### config.mk
export PLATFORM = asap7
export DESIGN_NAME = wb_commit_buffer
export DESIGN_NICKNAME = d
export VERILOG_FILES = /design/src/rtl/wb_commit_buffer.sv
export SDC_FILE = /design/constraint.sdc
export NUM_CORES = 1
export LEC_CHECK = 0
export BUFFER_PORTS_ARGS = -buffer_cell BUFx2_ASAP7_75t_R
export CAP_MARGIN = 20
export CORE_UTILIZATION = 56
export CORNER = WC
export CTS_CLUSTER_SIZE = 24
export DETAILED_ROUTE_END_ITERATION = 8
export GPL_TIMING_DRIVEN = 0
export HOLD_SLACK_MARGIN = 12.0
export MAX_ROUTING_LAYER = M5
export PLACE_DENSITY = 0.81
export SLEW_MARGIN = 25
export SYNTH_ARGS = -nofsm -noshare
export SYNTH_HDL_FRONTEND = slang
export SYNTH_SLANG_ARGS = --single-unit
### constraint.sdc
# times in ps, capacitances in fF
create_clock -name clk -period 1420 [get_ports clk]
set_clock_uncertainty 15 [all_clocks]
set_input_delay 426 -clock clk [delete_from_list [all_inputs] [get_ports clk]]
set_output_delay 426 -clock clk [all_outputs]
set_load 5 [all_outputs]
### src/rtl/wb_commit_buffer.sv
`default_nettype none
// +----------------------------------------------------------------------------+
// | wb_commit_buffer: in-order writeback buffer with single-entry retirement,  |
// | head interrupt check, trap redirect/flush and youngest-first forwarding.   |
// | Revision: 1.0                                                              |
// +----------------------------------------------------------------------------+
module wb_commit_buffer #(
  parameter int LANES  = 2,
  parameter int DEPTH  = 4,
  parameter int XLEN   = 64,
  parameter int NCAUSE = 16
) (
  input  logic                      clk,
  input  logic                      rst,
  input  logic [LANES-1:0]          in_valid,
  output logic                      in_ready,
  input  logic [LANES*XLEN-1:0]     in_pc,
  input  logic [LANES*5-1:0]        in_rd,
  input  logic [LANES-1:0]          in_wen,
  input  logic [LANES*XLEN-1:0]     in_data,
  input  logic [LANES-1:0]          in_skip,
  input  logic [1:0]                priviledge_mode,
  input  logic [XLEN-1:0]           mstatus,
  input  logic [XLEN-1:0]           mip,
  input  logic [XLEN-1:0]           mie,
  input  logic [XLEN-1:0]           mtvec,
  output logic                      commit_valid,
  input  logic                      commit_ready,
  output logic [XLEN-1:0]           commit_pc,
  output logic [4:0]                commit_rd,
  output logic                      commit_wen,
  output logic [XLEN-1:0]           commit_data,
  output logic                      commit_skip,
  output logic                      trap_taken,
  output logic [4:0]                trap_cause,
  output logic                      redirect_valid,
  output logic [XLEN-1:0]           redirect_pc,
  input  logic [4:0]                fwd_rd,
  output logic                      fwd_hit,
  output logic [XLEN-1:0]           fwd_data,
  output logic [$clog2(DEPTH):0]    count
);

  localparam int c_PW = $clog2(DEPTH);
  localparam int c_CW = c_PW + 1;

  logic [XLEN-1:0]  r_pc   [DEPTH];
  logic [XLEN-1:0]  r_data [DEPTH];
  logic [4:0]       r_rd   [DEPTH];
  logic [DEPTH-1:0] r_wen;
  logic [DEPTH-1:0] r_skip;
  logic [DEPTH-1:0] r_vld;
  logic [c_PW-1:0]  r_head;
  logic [c_PW-1:0]  r_tail;
  logic [c_CW-1:0]  r_count;

  logic [c_CW-1:0]  w_n;
  logic [c_PW-1:0]  w_slot [LANES];
  logic             w_enq;
  logic             w_deq;
  logic             w_flush;
  logic [31:0]      w_pend;
  logic [4:0]       w_cause;
  logic             w_gie;
  logic [XLEN-1:0]  w_vec_off;
  logic [c_PW-1:0]  w_fidx;
  logic             w_unused;

  assign w_unused = ^{mstatus, mip, mie};

  always_comb begin
    w_n = '0;
    for (int i = 0; i < LANES; i++) begin
      w_n       = w_n + c_CW'(in_valid[i]);
      w_slot[i] = r_tail + c_PW'(i);
    end
  end

  // Free-space test uses the registered count only; a same-cycle retire does not help.
  assign in_ready     = ({1'b0, r_count} + (c_CW+1)'(LANES)) <= (c_CW+1)'(DEPTH);
  assign commit_valid = (r_count != '0);
  assign count        = r_count;

  always_comb begin
    w_pend             = '0;
    w_pend[NCAUSE-1:0] = mip[NCAUSE-1:0] & mie[NCAUSE-1:0];
    w_cause            = '0;
    for (int i = NCAUSE - 1; i >= 0; i--) begin
      if (w_pend[i]) w_cause = 5'(i);
    end
    if (w_pend[7])  w_cause = 5'd7;
    if (w_pend[3])  w_cause = 5'd3;
    if (w_pend[11]) w_cause = 5'd11;
  end

  assign w_gie          = (priviledge_mode == 2'd0) || (priviledge_mode == 2'd3 && mstatus[3]);
  assign trap_taken     = commit_valid && w_gie && (w_pend != '0);
  assign trap_cause     = trap_taken ? w_cause : 5'd0;
  assign redirect_valid = trap_taken;
  assign w_vec_off      = (mtvec[1:0] == 2'b01) ? XLEN'({w_cause, 2'b00}) : '0;
  assign redirect_pc    = trap_taken ? ({mtvec[XLEN-1:2], 2'b00} + w_vec_off) : '0;

  assign commit_pc   = commit_valid ? r_pc[r_head]   : '0;
  assign commit_rd   = commit_valid ? r_rd[r_head]   : '0;
  assign commit_data = commit_valid ? r_data[r_head] : '0;
  assign commit_skip = commit_valid && r_skip[r_head];
  assign commit_wen  = commit_valid && !trap_taken && r_wen[r_head];

  assign w_flush = trap_taken && commit_ready;
  assign w_deq   = commit_valid && commit_ready;
  assign w_enq   = in_ready && (w_n != '0) && !w_flush;

  // Walk oldest to youngest so the last match left standing is the youngest.
  always_comb begin
    fwd_hit  = 1'b0;
    fwd_data = '0;
    w_fidx   = '0;
    for (int j = 0; j < DEPTH; j++) begin
      w_fidx = r_head + c_PW'(j);
      if (fwd_rd != 5'd0 && r_vld[w_fidx] && r_wen[w_fidx] && r_rd[w_fidx] == fwd_rd) begin
        fwd_hit  = 1'b1;
        fwd_data = r_data[w_fidx];
      end
    end
  end

  always_ff @(posedge clk or posedge rst) begin
    if (rst) begin
      r_head  <= '0;
      r_tail  <= '0;
      r_count <= '0;
      r_vld   <= '0;
    end else if (w_flush) begin
      r_head  <= r_tail;
      r_count <= '0;
      r_vld   <= '0;
    end else begin
      if (w_deq) begin
        r_head        <= r_head + 1'b1;
        r_vld[r_head] <= 1'b0;
      end
      if (w_enq) begin
        r_tail <= r_tail + c_PW'(w_n);
        for (int i = 0; i < LANES; i++) begin
          if (in_valid[i]) r_vld[w_slot[i]] <= 1'b1;
        end
      end
      r_count <= r_count + (w_enq ? w_n : '0) - c_CW'(w_deq);
    end
  end

  always_ff @(posedge clk) begin
    if (w_enq) begin
      for (int i = 0; i < LANES; i++) begin
        if (in_valid[i]) begin
          r_pc[w_slot[i]]   <= in_pc[i*XLEN +: XLEN];
          r_data[w_slot[i]] <= in_data[i*XLEN +: XLEN];
          r_rd[w_slot[i]]   <= in_rd[i*5 +: 5];
          r_wen[w_slot[i]]  <= in_wen[i];
          r_skip[w_slot[i]] <= in_skip[i];
        end
      end
    end
  end

endmodule
`default_nettype wire

Yosys cells after proc, flatten, opt, wreduce, memory -nomap -nowiden

Memory sizes are Yosys's and may differ from the RTL's.
Cells that the tools add are included.

Magnitude comparators: 10
Bitwise gates (word level): 6
$mul: 0
Shifts and indexed selects: 0
Equal/unequal tests: 6
Add/sub/neg operators: 10
Multiplexer cells: 82
Reductions and logical operators: 35
Div/mod/pow operators: 0

Operators by type and width:

| operator                                             | number |
|---|---|
| 2-to-1 mux 64 bit                                    | 7 |
| 2-to-1 mux 5 bit                                     | 17 |
| adder 64 x 7 -> 64 bit                               | 1 |
| 2-to-1 mux 4 bit                                     | 15 |
| nonzero test 32 bit                                  | 1 |
| logical AND 1 bit                                    | 25 |
| 2-to-1 mux 1 bit                                     | 22 |
| == test 5 bit                                        | 4 |
| binary-select mux 1 bit (select 2 bit)               | 9 |
| < comparator 2 x 3 -> 1 bit (second input constant)  | 6 |
| AND 16 bit                                           | 1 |
| bitwise mux 4 bit                                    | 4 |
| bitwise OR 4 bit                                     | 2 |
| 2-to-1 mux 7 bit                                     | 1 |
| demux 1 bit (select 2 bit)                           | 3 |
| >= comparator 2 x 1 -> 1 bit (second input constant) | 3 |
| 2-to-1 mux 2 bit                                     | 3 |
| nonzero test 3 bit                                   | 2 |
| nonzero test 5 bit                                   | 1 |
| adder 2 x 1 -> 2 bit (second input constant)         | 2 |
| adder 2 bit (second input constant)                  | 2 |
| adder 3 x 2 -> 4 bit (second input constant)         | 1 |
| AND 4 bit                                            | 1 |
| <= comparator 4 x 3 -> 1 bit (second input constant) | 1 |
| other kinds (14)                                     | 15 |

Memories: 3
ROM bits: 0
Register bits after elaboration: 19
Bits in latches: 0
Word-level logic and storage cells: 158
Input bits: 538
Output and inout port bits: 276
Bits in writable memories: 532

Memory list:

| name   | words | bits a word | read ports | clocked after memory_dff | write ports | line | text |
|---|---|---|---|---|---|---|---|
| r_data | 4     | 64          | 4          | 0                        | 2           | 48   | `logic [XLEN-1:0] r_data [DEPTH];` |
| r_pc   | 4     | 64          | 1          | 0                        | 2           | 47   | `logic [XLEN-1:0] r_pc [DEPTH];` |
| r_rd   | 4     | 5           | 4          | 0                        | 2           | 49   | `logic [4:0] r_rd [DEPTH];` |

Logic depth before layout (Yosys ltp)

Gate-level depths: netlist of run 1.

Depth after elaboration: 20
Depth in mapped cells: 14

Least setup slack after synthesis of run 1

No wires, ideal clock.

Path kind: input-to-output
From: input mie[0]
To: output redirect_pc[28]
Arrival time: 910.5 ps
Buffers on the path: 2
Slack: 68.5 ps
Stages on the path: 11
Path through: AO222x2 -> AO21x1 -> AO21x1 -> NOR2x1 -> AND2x2 -> AO31x2 -> MAJx2 -> BUFx2 -> BUFx2 -> AOI21x1 -> OA21x2

Longest elaborated chain between the ends: 8
Elaborated cells on any way between the ends: 10
Classes of those cells: add/sub: 1; mux: 6; bitwise: 1; reduce/logical: 2

Ends and longest elaborated chain:

| item                   | line | text |
|---|---|---|
| start, declared        | 25   | `input logic [XLEN-1:0] mie,` |
| AND 16 bit *           | 86   | `w_pend[NCAUSE-1:0] = mip[NCAUSE-1:0] & mie[NCAUSE-1:0];` |
| 2-to-1 mux 5 bit       | 89   | `if (w_pend[i]) w_cause = 5'(i);` |
| 2-to-1 mux 5 bit       | 91   | `if (w_pend[7]) w_cause = 5'd7;` |
| 2-to-1 mux 5 bit       | 92   | `if (w_pend[3]) w_cause = 5'd3;` |
| 2-to-1 mux 5 bit       | 93   | `if (w_pend[11]) w_cause = 5'd11;` |
| 2-to-1 mux 7 bit       | 100  | `assign w_vec_off = (mtvec[1:0] == 2'b01) ? XLEN'({w_cause, 2'b00}) : '0;` |
| adder 64 x 7 -> 64 bit | 101  | `assign redirect_pc = trap_taken ? ({mtvec[XLEN-1:2], 2'b00} + w_vec_off) : '0;` |
| 2-to-1 mux 64 bit *    | 101  |  |
| end, declared          | 37   | `output logic [XLEN-1:0] redirect_pc,` |

Every way passes the cells marked *; elsewhere a longest branch is shown, timed or not.

Worst setup path after layout of run 1

From: input fwd_rd[1]
To: output fwd_data[59]

Longest elaborated chain between the ends: 8
Elaborated cells on any way between the ends: 21
Classes of those cells: eq/ne: 4; mux: 4; reduce/logical: 13

Ends and longest elaborated chain:

| item                            | line | text |
|---|---|---|
| start, declared                 | 38   | `input logic [4:0] fwd_rd,` |
| nonzero test 5 bit              | 120  | `if (fwd_rd != 5'd0 && r_vld[w_fidx] && r_wen[w_fidx] && r_rd[w_fidx] == fwd_rd) begin` |
| logical AND 1 bit (3 in series) | 120  |  |
| 2-to-1 mux 64 bit (3 in series) | 120  |  |
| 2-to-1 mux 64 bit *             | 120  |  |
| end, declared                   | 40   | `output logic [XLEN-1:0] fwd_data,` |

Marks and branches as above.

==> results of run 1 <==
-- power by group through the flow --
stage | clock network, mW | logic (mW) | registers (mW)
2_1_floorplan | 0 | 1.67 | 0.846
3_3_place_gp | 0 | 2.05 | 0.868
3_5_place_dp | 0 | 2.07 | 0.871
4_1_cts | 0.277 | 2.08 | 0.858
5_1_grt | 0.288 | 2.17 | 0.870
6_report | 0.278 | 2.10 | 0.861
-- per-layer routing --
layer / routed length [um] / vias to the layer above
M4: 3200 / 715
M5: 973 / 0
M1: - / 20274
M6: 0 / 0
M2: 6360 / 29423
M7: 0 / -
M3: 9080 / 5204
-- worst max-delay path by stage --
stage	depth (start not counted)	to	slack, ps	from
4_1_cts	13	fwd_data[37]	0.2	fwd_rd[4]
2_1_floorplan	11	redirect_pc[28]	68	mie[0]
5_1_grt	12	redirect_pc[35]	0.03	mie[8]
6_report	12	fwd_data[59]	8	fwd_rd[1]
3_3_place_gp	12	fwd_data[56]	-80	fwd_rd[4]
3_5_place_dp	12	fwd_data[63]	-76	fwd_rd[4]
-- worst reg2reg max path, stage delays in order, from the launching register on --
cell and delay [ps]:
DFFASRHQNx1 113, INVx2 29, OR3x1 61, OA21x2 61, NAND2x1 37, OA21x2 63, NAND2x1 80, BUFx2 104
BUFx2 108, NAND2x1 25, OA211x2 60, AOI21x1 23
-- flip-flops by register name (all words and copies together) (netlist names) --
register,count
r_data,256
r_pc,256
r_rd,20
r_skip,4
r_vld,4
r_wen,4
count,3
r_head,2
r_tail,2
-- per-stage QoR --
stage	cell area, um2	setup slack [ps]	TNS [ps]	hold WS [ps]	utilization
final	688	7.99	0	62.2	0.631
after detailed placement	672	-76.4	-4970	62.8	0.616
after floorplan	615	68.5	0	60.6	-
after global placement	672	-79.8	-4951	62.0	0.616
after global routing	688	0.0271	0	63.1	0.631
after CTS	687	0.235	0	62.9	0.630
-- placed cells by master, fill, tap and decap left out, types with 6 or more instances in the layout --
cell type / n
OA211x2: 926
AND3x1: 84
INVx2: 6
OA31x2: 20
INVx1: 555
BUFx2: 1106
AND2x2: 175
AND4x1: 46
OAI21x1: 21
DFFASRHQNx1: 11
TIEHIx1: 11
OR3x1: 24
AO32x1: 20
OA21x2: 331
DFFHQNx1: 540
AND5x1: 21
AO22x1: 59
BUFx4f: 10
INVx3: 8
OR4x1: 6
AOI21x1: 556
BUFx16f: 30
BUFx6f: 12
NAND2x1: 948
BUFx3: 49
AO221x1: 61
NOR2x1: 17
AO21x1: 355
XNOR2x2: 24
-- kinds of logic after synthesis --
family | Yosys count | share of synthesized area
AO/OA/AOI/OAI | 2367 | 0.434
XOR/XNOR | 26 | 0.00678
adder cells (fa/ha/maj) | 4 | 0.00109
buffers and inverters | 1073 | 0.102
flip-flops | 551 | 0.263
other | 2 | 0.000142
AND/OR/NAND/NOR | 1338 | 0.194
-- timing repair --
item | in CTS | in global routing
hold endpoints to repair | 0 | 0
setup endpoints to repair | 95 | 100
setup buffers | 5 | 5
cloned | 2 | 0
pin swaps | 2 | 4
gates resized for setup | 43 | 32
-- final cells by class --
cell class	instances	area, um2	area share
Buffer	510	38.6	0.0561
Timing Repair Buffer	660	48.9	0.0711
Tie cell	14	0.612	0.000890
Clock buffer	49	12.6	0.0183
Sequential cell	551	162	0.235
Inverter	563	24.8	0.0360
Tap cell	306	8.92	0.0130
Clock inverter	9	1.05	0.00153
Multi-Input combinational cell	3735	391	0.568
==> run metrics, run 1 <==
CP bufs+invs 5; Slowest cell on crit path BUFx3; Cell Rows 122; Vias/cell 8.69; M2 Use GR 0.411; largest net degree at the start of global routing 24; DIE WIDTH 35.1 um; Seq/Total Area, Yosys 0.263; Pins Over Slew Limit 0; #FFs+latches synth 551; post-route ant nets 0; CTS Buf Count 34; worst reg2reg startpoint count[0]$_DFF_PP0_; top cell type by total area after synthesis DFFHQNx1; Power Dens Cells 4710 mW/mm2; WS Path Type in -> out; main area contributors after synthesis DFFHQNx1 (26%), OA211x2 (18%), NAND2x1 (13%), AOI21x1 (11%), BUFx2 (5.9%); Routed WL 19,600 um; outcome finished, final reports clean; share of the synthesized area in the top cell type 0.256; post-layout minimum cycle time 1412 ps; vias in the first global route 48.4k; startpoint types input port; critical path arrival 971 ps; number of clock sinks 551; Synthesis Warnings 1; Lkg Pwr 8120 nW; die height 35.1 um; GRT Overall Usage 0.236; RSZ-0062 raised after global routing false; Layout area overhead 11.9%; # setup viols final 0; Clk network pwr share 0.086; Slew HR 0.383; CP Capture Type output port; GPL Wtd Cong 0.712; via count 55.6k; hold crit path type reg -> reg; power share of the combinational group 0.649; CTS Hold Bufs 0; Hold Path Cell Cnt 1; antenna fix cells 0; Cells after Synth 5,361; fraction of registers with async set/reset 0.0200; count of final hold-check violations 0; period utilisation layout 0.994; cell internal pwr 1.81 mW; Filler cells 6,021; R2R Path End r_pc[0][51]$_DFFE_PP_; crit-path cells BUFx3, INVx2, AND5x2, OR3x1, AO21x1, NOR3x1, BUFx3, BUFx2, AO22x1, AO21x1, AO21x1, BUFx2; Iter 0 DRT Violations 1,658; share of post-route cells with drive strength above 1 0.449; M3 track demand over resource 0.362; Highest Clock Rate 708 MHz; Peak VDD IR 0.00218 V; Core ar. 0.00109 mm2; sequential power share 0.265; Post-synth top flop DFFHQNx1; Slew @ Worst Pin 197 ps; Reg2Reg Depth 11; clock latency at the later pin of the worst-skew pair 132 ps; # nets final 6,609; count leader, synth NAND2x1; initial core utilization 0.564; number of max-cap violations 0; Clk pin slew, worst setup/hold paths 22 ps; first-pass GRT wire length 27,900 um; # port buffers 648; TritonCTS clock tree done; Pre-antenna DRT Iters 7; number of I/O pins 814; HPWL Detailed 15,500 um; Clock Tree Buf Depth 3; post-synth cell types 43; Post-Syn Area 615 um2; worst hold endpoint r_pc[1][42]$_DFFE_PP_; M4 Resource Use GR 0.0605; Crit path top cell by count AO21x1; Power Total 3.24 mW; Worst EP required 979 ps; Worst Path Max Fanout 10; Mapped Avg Cell Area 0.115 um2; H-tree depth 2; most frequent cells after synthesis NAND2x1 (948), OA211x2 (926), INVx1 (560); Top Family by Delay on Critical Path buffers and inverters; wire per inst 3.07 um; Switching Fraction 0.440; Die Area 0.00123 mm2; non-filler cells, final 6,397; clock root buffer BUFx8; hold_sp r_pc[1][42]$_DFFE_PP_; slowest stage delay, CP 66 ps; grt total ovfl 0; # DRC 0; Most Used Layer, Global Route M2; switching pwr 1.43 mW; placed insts 6,327; reg-to-reg setup timing slack 614 ps
Power figures use the tool's default switching activity.
==> inputs of run 2 (changes only) <==
Settings changed: ABC_AREA set to 1, PLACE_DENSITY 0.81 to 0.91.
==> run metrics, run 2 <==
GPL Wtd Cong 0.799; power share of the combinational group 0.653; hold crit path type reg -> reg; Mapped Avg Cell Area 0.115 um2; Setup WS pre-CTS -89.3 ps; Layout area overhead 12.4%; worst setup margin -1.35 ps; critical path arrival 980 ps; count leader, synth AO21x1; commonest non-fill, non-tap cell in the layout BUFx2; number of clock sinks 551; post-synthesis xor/xnor area fraction 0.00894; # setup viols final 1; Switching Fraction 0.448; die height 35.1 um; Pins Over Slew Limit 0; most frequent cells after synthesis AO21x1 (956), DFFHQNx1 (540), AND2x2 (536); Routed WL 21,500 um; number of I/O pins 814; Iter 0 DRT Violations 1,567; largest net degree at the start of global routing 24; Cells after Synth 5,345; CTS Hold Bufs 0; top cell type by total area after synthesis DFFHQNx1; most frequent cells in the layout BUFx2 (1,075), AO21x1 (956), DFFHQNx1 (540); period utilisation layout 1.00; first-pass GRT wire length 30,300 um; Lkg Pwr 8570 nW; initial core utilization 0.564; Placed Area 672 um2; number of max-cap violations 0; Die Area 0.00123 mm2; CP Capture Type output port; main area contributors after synthesis DFFHQNx1 (26%), AO21x1 (14%), AO22x1 (8.3%), AND2x2 (7.6%), AOI22x1 (5.9%); non-filler cells, final 6,404; switching pwr 1.49 mW; Post-Syn Area 615 um2; Synthesis Warnings 1; Final Util 0.634; Highest Clock Rate 704 MHz; post-route ant nets 0; Final TNS setup -1.35 ps; placed insts 6,311; Adder-Cell Fraction of Synth Area 0.000664; wire per inst 3.35 um; Filler cells 5,489; Clk network pwr share 0.088; # port buffers 648; Worst Path Max Fanout 3; Cell Rows 122; post-synthesis compound-gate area fraction 0.385; share of post-route cells with drive strength above 1 0.342; Post-synth top flop DFFHQNx1; CTS Buf Count 34; vias in the first global route 50.5k; post-synth cell types 43; Power Total 3.33 mW; grt total ovfl 0; Seq/Total Area, Yosys 0.263; Clk pin slew, worst setup/hold paths 25 ps; sequential power share 0.258; antenna fix cells 0; clock latency at the later pin of the worst-skew pair 137 ps; WS Path Type in -> out; Pre-antenna DRT Iters 5; post-layout minimum cycle time 1421 ps; outcome complete, but fails checks; failing checks negative setup slack; Core ar. 0.00109 mm2; Slew HR 0.347; Power Dens Cells 4820 mW/mm2; RSZ-0062 raised after global routing true; HPWL Detailed 16,600 um; count of final hold-check violations 0; Worst EP required 979 ps; H-tree depth 2; via count 57.7k; # DRC 0; Peak VDD IR 0.00212 V; GRT Overall Usage 0.259; clock root buffer BUFx8; DIE WIDTH 35.1 um; cell internal pwr 1.83 mW; startpoint types input port; share of the synthesized area in the top cell type 0.256; Simple-Gate Fraction of Synth Area 0.246; fraction of registers with async set/reset 0.0200; Final Cell Area 691 um2; # nets final 6,616; TritonCTS clock tree done; largest family of logic cells by synthesized area compound AO/OA/AOI/OAI gates; Vias/cell 9.01; Clock Tree Buf Depth 3; #FFs+latches synth 551; Slew @ Worst Pin 209 ps; Hold Slack 65.0 ps
run 2: cells by family after synthesis:
logic type,count (synthesis)
xor+xnor,34
buf+inv,962
compound gates,2144
other cells,2
fa+ha+maj,2
flops,551
simple gates,1650
run 2: timing repair:
item / in CTS / in global routing
endpoints found under the setup margin: 64 / 49
setup buffers: 21 / 14
pin swaps: 19 / 35
gates resized for setup: 21 / 47
run 2: area by class of cell:
| cell class | instances | area [um2] | area share |
|---|---|---|---|
| clock buffers | 51 | 13.4 | 0.0193 |
| clock inverters | 7 | 1.28 | 0.00186 |
| flip-flops and latches | 551 | 162 | 0.234 |
| inverters | 469 | 20.8 | 0.0302 |
| plain buffers | 493 | 38.5 | 0.0557 |
| multi-input cells | 3830 | 395 | 0.571 |
| tie cells | 14 | 0.612 | 0.000886 |
| well taps | 306 | 8.92 | 0.0129 |
| repair buffers | 683 | 51.3 | 0.0742 |
run 2: worst max-delay path, stage by stage:
cell     delay (ps)
BUFx2            25
AND2x4           30
AO21x1           43
NOR2x1           39
OAI21x1          39
NAND3x2          41
BUFx6f           37
BUFx2            28
OAI21x1          16
AOI21x1          33
OAI21x1          39
BUFx3            47
NAND3x1          36
NAND2x1          25
AOI21x1          20
BUFx2            51
run 2: metal layers:
| metal | wire (um) | track usage | vias up | part of all wire |
|---|---|---|---|---|
| M4 | 4550 | 0.101 | 1067 | 0.21 |
| M6 | 0 | - | 0 | 0 |
| M1 | - | - | 20094 | - |
| M7 | 0 | - | - | 0 |
| M3 | 9630 | 0.386 | 6886 | 0.45 |
| M5 | 1360 | 0.0683 | 0 | 0.063 |
| M2 | 5940 | 0.420 | 29679 | 0.28 |
run 2: path summary, 6_finish.rpt:
check | startpoint | endpoint | slack (ps) | cells past startpoint
setup / recovery | mip[7] | redirect_pc[21] | -1 | 16
hold / removal | r_data[3][39]$_DFFE_PP_ | r_data[3][39]$_DFFE_PP_ | 65 | 1
setup reg to reg | count[1]$_DFF_PP0_ | count[2]$_DFF_PP0_ | 620 | 17
hold reg to reg | r_data[3][39]$_DFFE_PP_ | r_data[3][39]$_DFFE_PP_ | 65 | 1
max in group asynchronous | rst | r_tail[1]$_DFFE_PP0P_ | 1037 | 2
min in group asynchronous | rst | count[1]$_DFF_PP0_ | 311 | 2
run 2: power by group through the flow:
stage / registers, mW / clock network [mW] / logic, mW
3_5_place_dp: 0.871 / 0 / 2.13
4_1_cts: 0.858 / 0.290 / 2.14
6_report: 0.862 / 0.295 / 2.18
5_1_grt: 0.869 / 0.300 / 2.23
3_3_place_gp: 0.865 / 0 / 2.09
2_1_floorplan: 0.850 / 0 / 1.70
